### src/rtl/isa_pkg.sv
// Shared ISA constants for the instruction encoder and decoder.
// Holds field widths, field bit positions, immediate ranges and the
// format/state enums so both sides of the ISA agree on one layout.
package isa_pkg;

  // Architectural instruction word width; every field position below is within it.
  localparam int ISA_INSTR_W = 20;

  // Field widths.
  localparam int OPC_W  = 6;
  localparam int REG_W  = 2;
  localparam int SIMM_W = 10;
  localparam int BIMM_W = 12;
  localparam int JMP_W  = 9;

  // Field least-significant bit positions.
  localparam int OPC_LSB  = 14;
  localparam int RA_LSB   = 12;
  localparam int RB_LSB   = 10;
  localparam int RC_LSB   = 8;
  localparam int SIMM_LSB = 0;
  localparam int BIMM_LSB = 0;
  localparam int JMP_LSB  = 5;

  // Legal immediate ranges (two's complement for I/L, unsigned for J).
  localparam int SIMM_MIN = -(1 << (SIMM_W - 1));
  localparam int SIMM_MAX = (1 << (SIMM_W - 1)) - 1;
  localparam int BIMM_MIN = -(1 << (BIMM_W - 1));
  localparam int BIMM_MAX = (1 << (BIMM_W - 1)) - 1;
  localparam int JMP_MAX  = (1 << JMP_W) - 1;

  typedef enum logic [1:0] {
    FMT_R = 2'd0,
    FMT_I = 2'd1,
    FMT_L = 2'd2,
    FMT_J = 2'd3
  } fmt_e;

  typedef enum logic [1:0] {
    ST_IDLE = 2'd0,
    ST_LOAD = 2'd1,
    ST_DONE = 2'd2
  } state_e;

endpackage

### src/rtl/instr_pack.sv
// Combinational field packer and immediate range checker.
// Ports: fmt/opcode/ra/rb/rc/imm fields in; packed word and range-error flag out.
// Latency 0; no flow control (pure function of its inputs).
module instr_pack
  import isa_pkg::*;
#(
  parameter int INSTR_W  = 20,
  parameter int IMM_IN_W = 16
) (
  input  logic [1:0]          fmt_i,
  input  logic [OPC_W-1:0]    opcode_i,
  input  logic [REG_W-1:0]    ra_i,
  input  logic [REG_W-1:0]    rb_i,
  input  logic [REG_W-1:0]    rc_i,
  input  logic [IMM_IN_W-1:0] imm_i,
  output logic [INSTR_W-1:0]  word_o,
  output logic                range_err_o
);

  // Sign-extended view of the immediate so all range checks are plain integer compares.
  int imm_int;

  always_comb begin
    imm_int = int'($signed(imm_i));
  end

  always_comb begin
    word_o      = '0;
    range_err_o = 1'b0;
    word_o[OPC_LSB +: OPC_W] = opcode_i;
    case (fmt_e'(fmt_i))
      FMT_R: begin
        word_o[RA_LSB +: REG_W] = ra_i;
        word_o[RB_LSB +: REG_W] = rb_i;
        word_o[RC_LSB +: REG_W] = rc_i;
      end
      FMT_I: begin
        word_o[RA_LSB +: REG_W]     = ra_i;
        word_o[RB_LSB +: REG_W]     = rb_i;
        word_o[SIMM_LSB +: SIMM_W]  = imm_i[SIMM_W-1:0];
        range_err_o = (imm_int < SIMM_MIN) || (imm_int > SIMM_MAX);
      end
      FMT_L: begin
        word_o[RA_LSB +: REG_W]     = ra_i;
        word_o[BIMM_LSB +: BIMM_W]  = imm_i[BIMM_W-1:0];
        range_err_o = (imm_int < BIMM_MIN) || (imm_int > BIMM_MAX);
      end
      FMT_J: begin
        // Jump target is an unsigned word address: anything negative is out of range.
        word_o[JMP_LSB +: JMP_W] = imm_i[JMP_W-1:0];
        range_err_o = (imm_int < 0) || (imm_int > JMP_MAX);
      end
      default: ;
    endcase
  end

endmodule

### src/rtl/instr_encoder.sv
// Program loader: packs instruction fields and writes them to consecutive imem words.
// Ports: start/base_addr session control, valid/ready field input, imem write port, done/err_code/word_count status.
// Latency 1 cycle from transfer to imem_we; in_ready is high only in LOAD (one instruction per cycle).
module instr_encoder
  import isa_pkg::*;
#(
  parameter int INSTR_W  = 20,
  parameter int ADDR_W   = 9,
  parameter int IMM_IN_W = 16
) (
  input  logic                clk,
  input  logic                rst_n,
  input  logic                start,
  input  logic [ADDR_W-1:0]   base_addr,
  input  logic                in_valid,
  output logic                in_ready,
  input  logic [1:0]          in_fmt,
  input  logic [5:0]          in_opcode,
  input  logic [1:0]          in_ra,
  input  logic [1:0]          in_rb,
  input  logic [1:0]          in_rc,
  input  logic [IMM_IN_W-1:0] in_imm,
  input  logic                in_last,
  output logic                imem_we,
  output logic [ADDR_W-1:0]   imem_addr,
  output logic [INSTR_W-1:0]  imem_wdata,
  output logic                done,
  output logic [1:0]          err_code,
  output logic [ADDR_W:0]     word_count
);

  state_e              state_q, state_d;
  logic [ADDR_W-1:0]   ptr_q, ptr_d;
  logic                in_ready_q, in_ready_d;
  logic                done_q, done_d;
  logic                we_q, we_d;
  logic [ADDR_W-1:0]   addr_q, addr_d;
  logic [INSTR_W-1:0]  wdata_q, wdata_d;
  logic [1:0]          err_q, err_d;
  logic [ADDR_W:0]     cnt_q, cnt_d;

  logic [INSTR_W-1:0]  packed_word;
  logic                range_err;
  logic                xfer;
  logic                ptr_at_end;

  instr_pack #(
    .INSTR_W  (INSTR_W),
    .IMM_IN_W (IMM_IN_W)
  ) u_pack (
    .fmt_i       (in_fmt),
    .opcode_i    (in_opcode),
    .ra_i        (in_ra),
    .rb_i        (in_rb),
    .rc_i        (in_rc),
    .imm_i       (in_imm),
    .word_o      (packed_word),
    .range_err_o (range_err)
  );

  // in_ready_q mirrors "state is LOAD", so a transfer can only happen in LOAD.
  assign xfer       = in_valid && in_ready_q;
  assign ptr_at_end = &ptr_q;

  always_comb begin
    state_d    = state_q;
    ptr_d      = ptr_q;
    in_ready_d = in_ready_q;
    done_d     = done_q;
    we_d       = 1'b0;
    addr_d     = addr_q;
    wdata_d    = wdata_q;
    err_d      = err_q;
    cnt_d      = cnt_q;

    case (state_q)
      ST_IDLE, ST_DONE: begin
        if (start) begin
          state_d    = ST_LOAD;
          ptr_d      = base_addr;
          cnt_d      = '0;
          err_d      = 2'b00;
          in_ready_d = 1'b1;
          done_d     = 1'b0;
        end
      end
      ST_LOAD: begin
        // start is deliberately ignored here: a session cannot be restarted mid-load.
        if (xfer) begin
          we_d     = 1'b1;
          addr_d   = ptr_q;
          wdata_d  = packed_word;
          cnt_d    = cnt_q + (ADDR_W+1)'(1);
          err_d[0] = err_q[0] | range_err;
          if (in_last) begin
            state_d    = ST_DONE;
            in_ready_d = 1'b0;
            done_d     = 1'b1;
          end else if (ptr_at_end) begin
            // Out of memory before the program ended: stop rather than wrap.
            state_d    = ST_DONE;
            in_ready_d = 1'b0;
            done_d     = 1'b1;
            err_d[1]   = 1'b1;
          end else begin
            ptr_d = ptr_q + ADDR_W'(1);
          end
        end
      end
      default: begin
        state_d    = ST_IDLE;
        in_ready_d = 1'b0;
        done_d     = 1'b0;
      end
    endcase
  end

  always_ff @(posedge clk or negedge rst_n) begin
    if (!rst_n) begin
      state_q    <= ST_IDLE;
      ptr_q      <= '0;
      in_ready_q <= 1'b0;
      done_q     <= 1'b0;
      we_q       <= 1'b0;
      addr_q     <= '0;
      wdata_q    <= '0;
      err_q      <= 2'b00;
      cnt_q      <= '0;
    end else begin
      state_q    <= state_d;
      ptr_q      <= ptr_d;
      in_ready_q <= in_ready_d;
      done_q     <= done_d;
      we_q       <= we_d;
      addr_q     <= addr_d;
      wdata_q    <= wdata_d;
      err_q      <= err_d;
      cnt_q      <= cnt_d;
    end
  end

  assign in_ready   = in_ready_q;
  assign done       = done_q;
  assign imem_we    = we_q;
  assign imem_addr  = addr_q;
  assign imem_wdata = wdata_q;
  assign err_code   = err_q;
  assign word_count = cnt_q;

endmodule

### config.mk
export PLATFORM = asap7
export DESIGN_NAME = instr_encoder
export DESIGN_NICKNAME = d
export VERILOG_FILES = /design/src/rtl/isa_pkg.sv /design/src/rtl/instr_pack.sv /design/src/rtl/instr_encoder.sv
export SDC_FILE = /design/constraint.sdc
export NUM_CORES = 1
export LEC_CHECK = 0
export BUFFER_PORTS_ARGS = -buffer_cell BUFx3_ASAP7_75t_R
export CAP_MARGIN = 20
export CORE_MARGIN = 1.2
export CORE_UTILIZATION = 47
export CORNER = BC
export CTS_BUF_LIST = BUFx16f_ASAP7_75t_R
export DETAILED_ROUTE_END_ITERATION = 7
export MAX_ROUTING_LAYER = M5
export PLACE_DENSITY = 0.73
export SLEW_MARGIN = 25
export SYNTH_ARGS = -nofsm -noshare
export SYNTH_HDL_FRONTEND = slang
export SYNTH_SLANG_ARGS = --single-unit
### constraint.sdc
# times in ps, capacitances in fF
create_clock -name clk -period 500 [get_ports clk]
set_clock_uncertainty 5 [all_clocks]
set_input_delay 25 -clock clk [delete_from_list [all_inputs] [get_ports clk]]
set_output_delay 25 -clock clk [all_outputs]
set_load 2 [all_outputs]
==> results of run 1 <==
[worst max-delay path: cells and delay by family (launching register included)]
kind	cells	cell delay, ps
simple gates	1	54
buf+inv	3	117
flops	1	68
compound gates	2	54
[repair_timing]
action / in CTS / in global routing
hold buffers: 7 / 2
hold endpoints to repair: 7 / 2
setup buffers: 0 / 0
endpoints found under the setup margin: 0 / 0
[cell usage after synthesis, types with 2 or more instances]
| library cell | instances | area [µm²] |
|---|---|---|
| AND2x2 | 13 | 1.137 |
| AND3x1 | 15 | 1.312 |
| AND4x1 | 4 | 0.4082 |
| AND5x1 | 4 | 0.4666 |
| AO21x1 | 17 | 1.487 |
| AO22x1 | 8 | 1.050 |
| AO32x1 | 4 | 0.4666 |
| AOI21x1 | 9 | 1.050 |
| AOI221x1 | 3 | 0.6124 |
| AOI22x1 | 2 | 0.2916 |
| BUFx2 | 14 | 1.021 |
| BUFx3 | 3 | 0.2624 |
| BUFx6f | 2 | 0.2916 |
| DFFASRHQNx1 | 53 | 20.09 |
| INVx1 | 62 | 2.712 |
| NAND2x1 | 19 | 1.662 |
| NOR2x1 | 9 | 0.7873 |
| NOR3x1 | 3 | 0.4811 |
| OA211x2 | 9 | 1.050 |
| OA21x2 | 20 | 2.041 |
| OA22x2 | 2 | 0.2916 |
| OAI21x1 | 4 | 0.4666 |
| OAI22x1 | 4 | 0.5832 |
| OR3x1 | 8 | 0.6998 |
| OR4x1 | 7 | 0.7144 |
| OR5x1 | 4 | 0.4666 |
| XNOR2x2 | 2 | 0.3208 |
[cells by family after synthesis]
family	after synthesis
flops	53
xor+xnor	2
buf+inv	83
compound gates	87
other cells	1
simple gates	90
[worst min path at each step]
stage | from | to | slack (ps) | cells past startpoint
3_3_place_gp | base_addr[7] | ptr_q[7]$_DFFE_PN0P_ | 34 | 3
6_report | rst_n | imem_wdata[9]$_DFFE_PN0P_ | 1 | 1
4_1_cts | in_imm[1] | imem_wdata[1]$_DFFE_PN0P_ | 0.2 | 2
5_1_grt | rst_n | imem_wdata[9]$_DFFE_PN0P_ | 4 | 1
3_5_place_dp | base_addr[7] | ptr_q[7]$_DFFE_PN0P_ | 34 | 3
2_1_floorplan | rst_n | err_code[0]$_DFFE_PN0P_ | 3 | 0
[layout make-up]
type,instances,area (µm²)
sequential,53,20.09
clock buffer,5,1.604
clock inverter,3,0.1312
fill,516,34.16
timing repair buffer,97,8.354
inverter,63,2.770
tap,70,2.041
multi-input combinational,179,19.36
tie,53,2.318
[sequential cells by signal, summed over array words and instances, names as in the netlist]
| register | cells |
|---|---|
| imem_wdata | 20 |
| word_count | 10 |
| imem_addr | 9 |
| ptr_q | 9 |
| err_code | 2 |
| state_q | 2 |
| imem_we | 1 |
[layer usage]
layer / global-route usage / wire, µm / vias to the layer above / part of all wire
M1: - / - / 1292 / -
M2: 0.1920 / 376 / 1801 / 0.41
M3: 0.1386 / 402 / 229 / 0.44
M4: 0.01974 / 88 / 47 / 0.096
M5: 0.02258 / 45 / 0 / 0.049
M6: - / 0 / 0 / 0
M7: - / 0 / - / 0
[through the flow]
| step | instance area [µm²] | instances |
|---|---|---|
| 3_5_place_dp | 54.28 | 506 |
| 4_1_cts | 56.53 | 521 |
| 2_1_floorplan | 46.23 | 368 |
| 6_report | 56.67 | 523 |
| 5_1_grt | 56.67 | 523 |
| 3_3_place_gp | 54.28 | 506 |
[power breakdown]
part           switching (µW)  internal (µW)  total (µW)
logic                     184            186         370
clock network            58.3           92.5         151
registers                54.9            245         300
total                     298            524         821
==> results.py, run 1 <==
metrics = {
    "floorplanning": {
        "initial_core_util": 0.4840,
        "die_w_um": 12.07,
        "die_height_um": 12.07,
        "fp-row-count": 35,
        "core_um2": 90.83,
        "die_area_um2": 145.7,
        "io_pins": 88,
    },
    "route": {
        "drt_iter0_markers": 101,
        "wl_per_cell_um": 1.746,
        "via_count": 3369,
        "drt_wl_total_um": 913,
        "drc": 0,
        "ant_nets": 0,
        "firstDrtPassIters": 4,
        "viasPerCell": 6.442,
    },
    "worst_setup_path": {
        "startpoint_type": "flip-flop",
        "critPathArrivalTime_ps": 331,
        "rr_startpoint": "state_q[1]$_DFFE_PN0P_",
        "r2r_slack_ps": 180,
        "cp_data_required_time_ps": 511,
        "path_max_fanout": 31,
        "critPathCapture": "imem_wdata[12]$_DFFE_PN0P_",
        "path_cells": "INVx2, OR3x1, INVx1, BUFx3, OA211x2, AOI21x1",
        "rr_worst_depth": 6,
        "endpoint_kind": "flip-flop",
        "r2r-end": "imem_wdata[12]$_DFFE_PN0P_",
        "slowest_stage": "DFFASRHQNx1",
        "critPathKind": "reg2reg",
        "setup.worst_path.start": "state_q[1]$_DFFE_PN0P_",
        "cpPeakStageDelay_ps": 68,
    },
    "sta": {
        "relSlewSlack": 0.6103,
        "finalSetupTns_ps": 0,
        "grt_setup_unrepaired": "false",
        "worst_pin_slew_ps": 124.7,
        "hold_viol": 0,
        "post-route-period-util": 0.6399,
        "drv_slew": 0,
        "fin_ws_ps": 180.0,
        "setup_viol": 0,
        "maxClockFrequency_mhz": 3125,
        "whs_ps": 1.254,
        "finalCriticalPeriod_ps": 320.0,
    },
    "yosys": {
        "synth_comb_area_leader": "compound AO/OA/AOI/OAI gates",
        "synth_top_flop_cell": "DFFASRHQNx1",
        "yosys.area_share.xor_xnor": 0.007297,
        "synthAdderAreaFrac": 0,
        "yosys.area_share.simple": 0.1967,
        "synth-seq-cells": 53,
        "ys_seq_area_frac": 0.4570,
        "synth_cells": 316,
        "mappedNetlistArea_um2": 43.96,
        "ys.warnings.count": 1,
        "async_reset_ff_frac": 1.000,
        "synth_compound_area_frac": 0.2365,
        "synth.distinct_cells": 39,
        "avgSynthCellArea_um2": 0.1391,
    },
    "clock_network": {
        "tritoncts": "built",
        "clk_pin_slew_ps": 11,
        "clkLatencyLatePin_ps": 32,
        "cts_root_buf": "BUFx16f",
        "post_cts_resized": 0,
        "cts_buffers": 5,
        "cts_max_level": 2,
        "cts_sinks": 53,
        "clockBufferDepth": 2,
    },
    "final_layout": {
        "areaGrowthSynthToFinish_pct": 28.92,
        "final_nets": 496,
        "final_core_util": 0.6239,
        "layout_common_cells": "BUFx3, INVx1, DFFASRHQNx1, TIEHIx1, OA21x2",
        "layout-drive-gt1-share": 0.3422,
        "final_common_cell": "BUFx3",
        "diodes": 0,
    },
    "worst_hold_path": {
        "hp-class": "in2async",
    },
    "placement": {
        "portBuffers": 87,
        "pre_cts_ws_ps": 183.3,
        "gp_congestion": 0.6001,
        "dpl.hpwl_um": 692.4,
    },
    "global_route": {
        "grt_pass1_wl_mm": 1.485,
        "grt_max_degree": 54,
        "grt_usage": 0.09881,
        "grt_pass1_vias": 3082,
        "grt_overflow": 0,
    },
    "pwr": {
        "ir_drop_mv": 4.895,
        "power_density_nw_per_um2": 14490,
        "power_uw": 821.2,
        "leakage_uw": 0.02770,
    },
    "status": {
        "status": "complete, no violations",
    },
    "run": {
        "drv_cap": 0,
    },
}
Power figures use the tool's default switching activity.
==> run 2, diff against run 1 <==
PLACE_DENSITY = 0.76   (was 0.73)
clock period = 290 ps   (was 500 ps; I/O delays follow)
==> results.py, run 2 (same netlist as run 1, synthesis figures left out) <==
metrics = {
    "sta": {
        "relSlewSlack": 0.4760,
        "fin_ws_ps": 51.49,
        "drv_slew": 0,
        "maxClockFrequency_mhz": 4193,
        "finalSetupTns_ps": 0,
        "finalCriticalPeriod_ps": 238.5,
        "worst_pin_slew_ps": 167.7,
        "setup_viol": 0,
        "hold_viol": 8,
        "post-route-period-util": 0.8225,
        "grt_setup_unrepaired": "false",
        "whs_ps": -9.106,
    },
    "worst_setup_path": {
        "critPathKind": "reg2reg",
        "endpoint_kind": "flip-flop",
        "slowest_stage": "DFFASRHQNx1",
        "path_max_fanout": 26,
        "cp_num_buf_inv": 3,
        "path_cells": "INVx2, OR3x1, INVx1, BUFx6f, OA21x2",
        "crit_family": "buffers and inverters",
        "cp_data_required_time_ps": 304,
        "critPathArrivalTime_ps": 252,
        "cpPeakStageDelay_ps": 68,
        "startpoint_type": "flip-flop",
    },
    "pwr": {
        "combPwrFrac": 0.450,
        "seqPwrFrac": 0.364,
        "ir_drop_mv": 6.718,
        "switching_share": 0.3622,
        "leakage_uw": 0.02801,
        "p_switching_uw": 515.1,
        "power_density_nw_per_um2": 24950,
        "intPower_uw": 907.1,
        "clockPowerShare": 0.186,
    },
    "global_route": {
        "grt_usage": 0.09908,
        "grt_pass1_vias": 3031,
        "grt_pass1_wl_mm": 1.482,
        "grt_max_degree": 54,
        "grt_overflow": 0,
    },
    "route": {
        "via_count": 3360,
        "drc": 0,
        "viasPerCell": 6.388,
        "ant_nets": 0,
        "drt_wl_total_um": 903,
        "drt_iter0_markers": 111,
        "wl_per_cell_um": 1.717,
        "firstDrtPassIters": 4,
    },
    "clock_network": {
        "cts_root_buf": "BUFx16f",
        "cts_max_level": 2,
        "cts_sinks": 53,
        "clkLatencyLatePin_ps": 33,
        "clockBufferDepth": 2,
        "clk_pin_slew_ps": 11,
        "cts_buffers": 5,
        "postCtsSetupBuffers": 0,
        "tritoncts": "built",
    },
    "final_layout": {
        "final_nets": 499,
        "final_core_util": 0.6276,
        "final_common_cell": "BUFx3",
        "areaGrowthSynthToFinish_pct": 29.68,
        "diodes": 0,
        "layout-drive-gt1-share": 0.3509,
        "fillers": 500,
        "layout_common_cells": "BUFx3, INVx1, DFFASRHQNx1, TIEHIx1, OA21x2",
        "largest_reg_flops": 20,
    },
    "floorplanning": {
        "core_um2": 90.83,
        "initial_core_util": 0.4840,
        "die_area_um2": 145.7,
        "die_height_um": 12.07,
        "io_pins": 88,
        "die_w_um": 12.07,
        "fp-row-count": 35,
    },
    "placement": {
        "gp_congestion": 0.5898,
        "pre_cts_ws_ps": 55.99,
        "dpl.hpwl_um": 696.5,
        "portBuffers": 87,
    },
    "status": {
        "status": "finished, violations left",
        "failed_checks": "hold timing",
    },
    "run": {
        "drv_cap": 0,
    },
    "worst_hold_path": {
        "hp-class": "in2async",
    },
}
-- run 2: cell count changes in the layout (fill, tap and decap cells not counted) --
cell | previous run | this run
BUFx2 | 9 | 11
BUFx6f | 0 | 1
INVx1 | 65 | 63
INVx2 | 1 | 2
INVx3 | 0 | 1
-- run 2: cell type report --
| cell class | instances | area (µm²) | area share |
|---|---|---|---|
| tie | 53 | 2.318 | 0.04066 |
| sequential | 53 | 20.09 | 0.3524 |
| clock inverter | 3 | 0.1750 | 0.003069 |
| timing repair buffer | 100 | 8.646 | 0.1517 |
| multi-input combinational | 179 | 19.36 | 0.3396 |
| inverter | 63 | 2.770 | 0.04859 |
| tap | 70 | 2.041 | 0.03581 |
| clock buffer | 5 | 1.604 | 0.02813 |
-- run 2: timing repair --
action,4_1_cts,5_1_grt
gates resized for setup,0,0
hold buffers,11,0
endpoints found under the hold margin,22,0
-- run 2: metal layers --
metal | wire [µm] | track usage
M5 | 45 | 0.02509
M3 | 410 | 0.1380
M7 | 0 | -
M2 | 361 | 0.1919
M6 | 0 | -
M4 | 85 | 0.01920
-- run 2: final timing paths --
path	start	end	slack, ps	cells past startpoint
max	state_q[1]$_DFFE_PN0P_	imem_addr[1]$_DFFE_PN0P_	51	5
min	rst_n	imem_wdata[1]$_DFFE_PN0P_	-9	2
max reg2reg	state_q[1]$_DFFE_PN0P_	imem_addr[1]$_DFFE_PN0P_	51	5
min reg2reg	imem_wdata[13]$_DFFE_PN0P_	imem_wdata[13]$_DFFE_PN0P_	35	1
max in group asynchronous	rst_n	imem_addr[1]$_DFFE_PN0P_	236	2
min in group clk	base_addr[7]	ptr_q[7]$_DFFE_PN0P_	-0.7	4
-- run 2: power by group through the flow --
| stage | combinational [µW] | clock (µW) | sequential (µW) |
|---|---|---|---|
| floorplan | 497 | 0 | 484 |
| global placement | 637 | 0 | 521 |
| detailed placement | 641 | 0 | 522 |
| CTS | 647 | 267 | 518 |
| global route | 675 | 275 | 524 |
| finish | 640 | 264 | 518 |
-- run 2: through the flow --
step | total power, µW | area (µm²) | instances
after floorplan | 981.2 | 46.23 | 368
after global placement | 1158 | 54.43 | 507
after detailed placement | 1163 | 54.43 | 507
after CTS | 1432 | 57.01 | 526
after global routing | 1474 | 57.01 | 526
final | 1422 | 57.01 | 526
==> run 3, diff against run 2 <==
clock period = 190 ps   (was 290 ps; I/O delays follow)
==> results.py, run 3 (same netlist as run 1, synthesis figures left out) <==
metrics = {
    "worst_setup_path": {
        "cp_data_required_time_ps": 212,
        "rr_worst_depth": 4,
        "r2r_slack_ps": 6,
        "startpoint_type": "flip-flop",
        "rr_startpoint": "word_count[0]$_DFFE_PN0P_",
        "path_max_fanout": 5,
        "endpoint_kind": "flip-flop",
        "r2r-end": "word_count[8]$_DFFE_PN0P_",
        "critPathKind": "reg2reg",
        "critPathArrivalTime_ps": 206,
    },
    "pwr": {
        "seqPwrFrac": 0.315,
        "leakage_uw": 0.03090,
        "ir_drop_mv": 13.45,
        "switching_share": 0.3581,
        "intPower_uw": 1478,
        "clockPowerShare": 0.175,
        "combPwrFrac": 0.510,
        "power_density_nw_per_um2": 38010,
        "p_switching_uw": 824.5,
    },
    "route": {
        "firstDrtPassIters": 4,
        "drt_iter0_markers": 54,
        "ant_nets": 0,
        "via_count": 3625,
        "viasPerCell": 6.371,
        "drt_wl_total_mm": 1.003,
        "drc": 0,
        "wl_per_cell_um": 1.763,
    },
    "sta": {
        "maxClockFrequency_mhz": 5427,
        "finalCriticalPeriod_ps": 184.3,
        "hold_viol": 5,
        "grt_setup_unrepaired": "false",
        "post-route-period-util": 0.9698,
        "finalSetupTns_ps": 0,
        "drv_slew": 0,
        "whs_ps": -4.399,
        "worst_pin_slew_ps": 134.2,
        "setup_viol": 0,
        "relSlewSlack": 0.5805,
    },
    "placement": {
        "gp_congestion": 0.6164,
        "portBuffers": 87,
        "dpl.hpwl_um": 743.5,
    },
    "clock_network": {
        "tritoncts": "built",
        "clockBufferDepth": 2,
        "cts_sinks": 53,
        "cts_root_buf": "BUFx16f",
        "cts_max_level": 2,
        "cts_buffers": 5,
        "clk_pin_slew_ps": 10,
        "clkLatencyLatePin_ps": 32,
        "postCtsSetupBuffers": 0,
    },
    "global_route": {
        "grt_overflow": 0,
        "grt_pass1_vias": 3414,
        "grt_pass1_wl_mm": 1.663,
        "grt_max_degree": 54,
        "grt_usage": 0.1107,
    },
    "final_layout": {
        "areaGrowthSynthToFinish_pct": 37.81,
        "final_nets": 542,
        "fillers": 490,
        "layout-drive-gt1-share": 0.4048,
        "final_common_cell": "BUFx3",
        "diodes": 0,
        "layout_common_cells": "BUFx3, INVx1, DFFASRHQNx1, TIEHIx1, BUFx2",
        "largest_reg_flops": 20,
    },
    "status": {
        "status": "finished, violations left",
        "failed_checks": "hold timing",
    },
    "floorplanning": {
        "io_pins": 88,
        "die_area_um2": 145.7,
        "die_w_um": 12.07,
        "die_height_um": 12.07,
        "fp-row-count": 35,
        "initial_core_util": 0.4840,
        "core_um2": 90.83,
    },
    "run": {
        "drv_cap": 0,
    },
    "worst_hold_path": {
        "hp-class": "in2async",
    },
}
==> run 3: final cells by class <==
cell class / count / area, µm² / area share
Inverter: 63 / 2.770 / 0.04573
Tie cell: 53 / 2.318 / 0.03827
Clock inverter: 3 / 0.1750 / 0.002888
Tap cell: 70 / 2.041 / 0.03369
Clock buffer: 5 / 1.604 / 0.02647
Timing Repair Buffer: 143 / 12.22 / 0.2017
Sequential cell: 53 / 20.09 / 0.3316
Multi-Input combinational cell: 179 / 19.36 / 0.3196
==> run 3: what timing repair did <==
item | CTS | global route
setup endpoints to repair | 0 | 10
hold endpoints to repair | 76 | 0
hold buffers | 34 | 0
resized for setup | 0 | 1
==> run 3: power groups by stage <==
stage | Sequential (µW) | Combinational [µW] | Clock (µW)
floorplan | 739 | 758 | 0
global placement | 731 | 1150 | 0
detailed placement | 733 | 1150 | 0
CTS | 726 | 1180 | 406
global route | 734 | 1230 | 419
finish | 725 | 1170 | 403
==> run 3: metrics by stage <==
step	cells	setup WS, ps	util	total power (µW)	instance area [µm²]
3_5_place_dp	527	8.056	0.6197	1888	56.29
5_1_grt	569	1.939	0.6669	2380	60.58
4_1_cts	569	5.671	0.6666	2310	60.55
2_1_floorplan	368	2.040	-	1498	46.23
6_report	569	5.733	0.6669	2303	60.58
3_3_place_gp	527	9.937	0.6197	1876	56.29
==> run 3: how the worst max path moves through the flow <==
stage,start,to,slack [ps]
2_1_floorplan,ptr_q[0]$_DFFE_PN0P_,ptr_q[2]$_DFFE_PN0P_,2
4_1_cts,word_count[0]$_DFFE_PN0P_,word_count[8]$_DFFE_PN0P_,6
3_5_place_dp,word_count[0]$_DFFE_PN0P_,word_count[8]$_DFFE_PN0P_,8
6_report,word_count[0]$_DFFE_PN0P_,word_count[8]$_DFFE_PN0P_,6
3_3_place_gp,word_count[0]$_DFFE_PN0P_,word_count[8]$_DFFE_PN0P_,10
5_1_grt,word_count[0]$_DFFE_PN0P_,word_count[8]$_DFFE_PN0P_,2
==> run 3: critical path, stage by stage (launching register included) <==
cell	delay (ps)
DFFASRHQNx1	53
OR3x1	27
OR5x1	44
OR5x1	35
AO21x1	15
==> run 3: layer usage <==
metal  global-route usage  vias up  wire length (µm)
M2                 0.1944     1973               376
M5                0.02314        0                38
M7                      -        -                 0
M4                0.02136       44                90
M6                      -        0                 0
M1                      -     1384                 -
M3                 0.1745      224               498
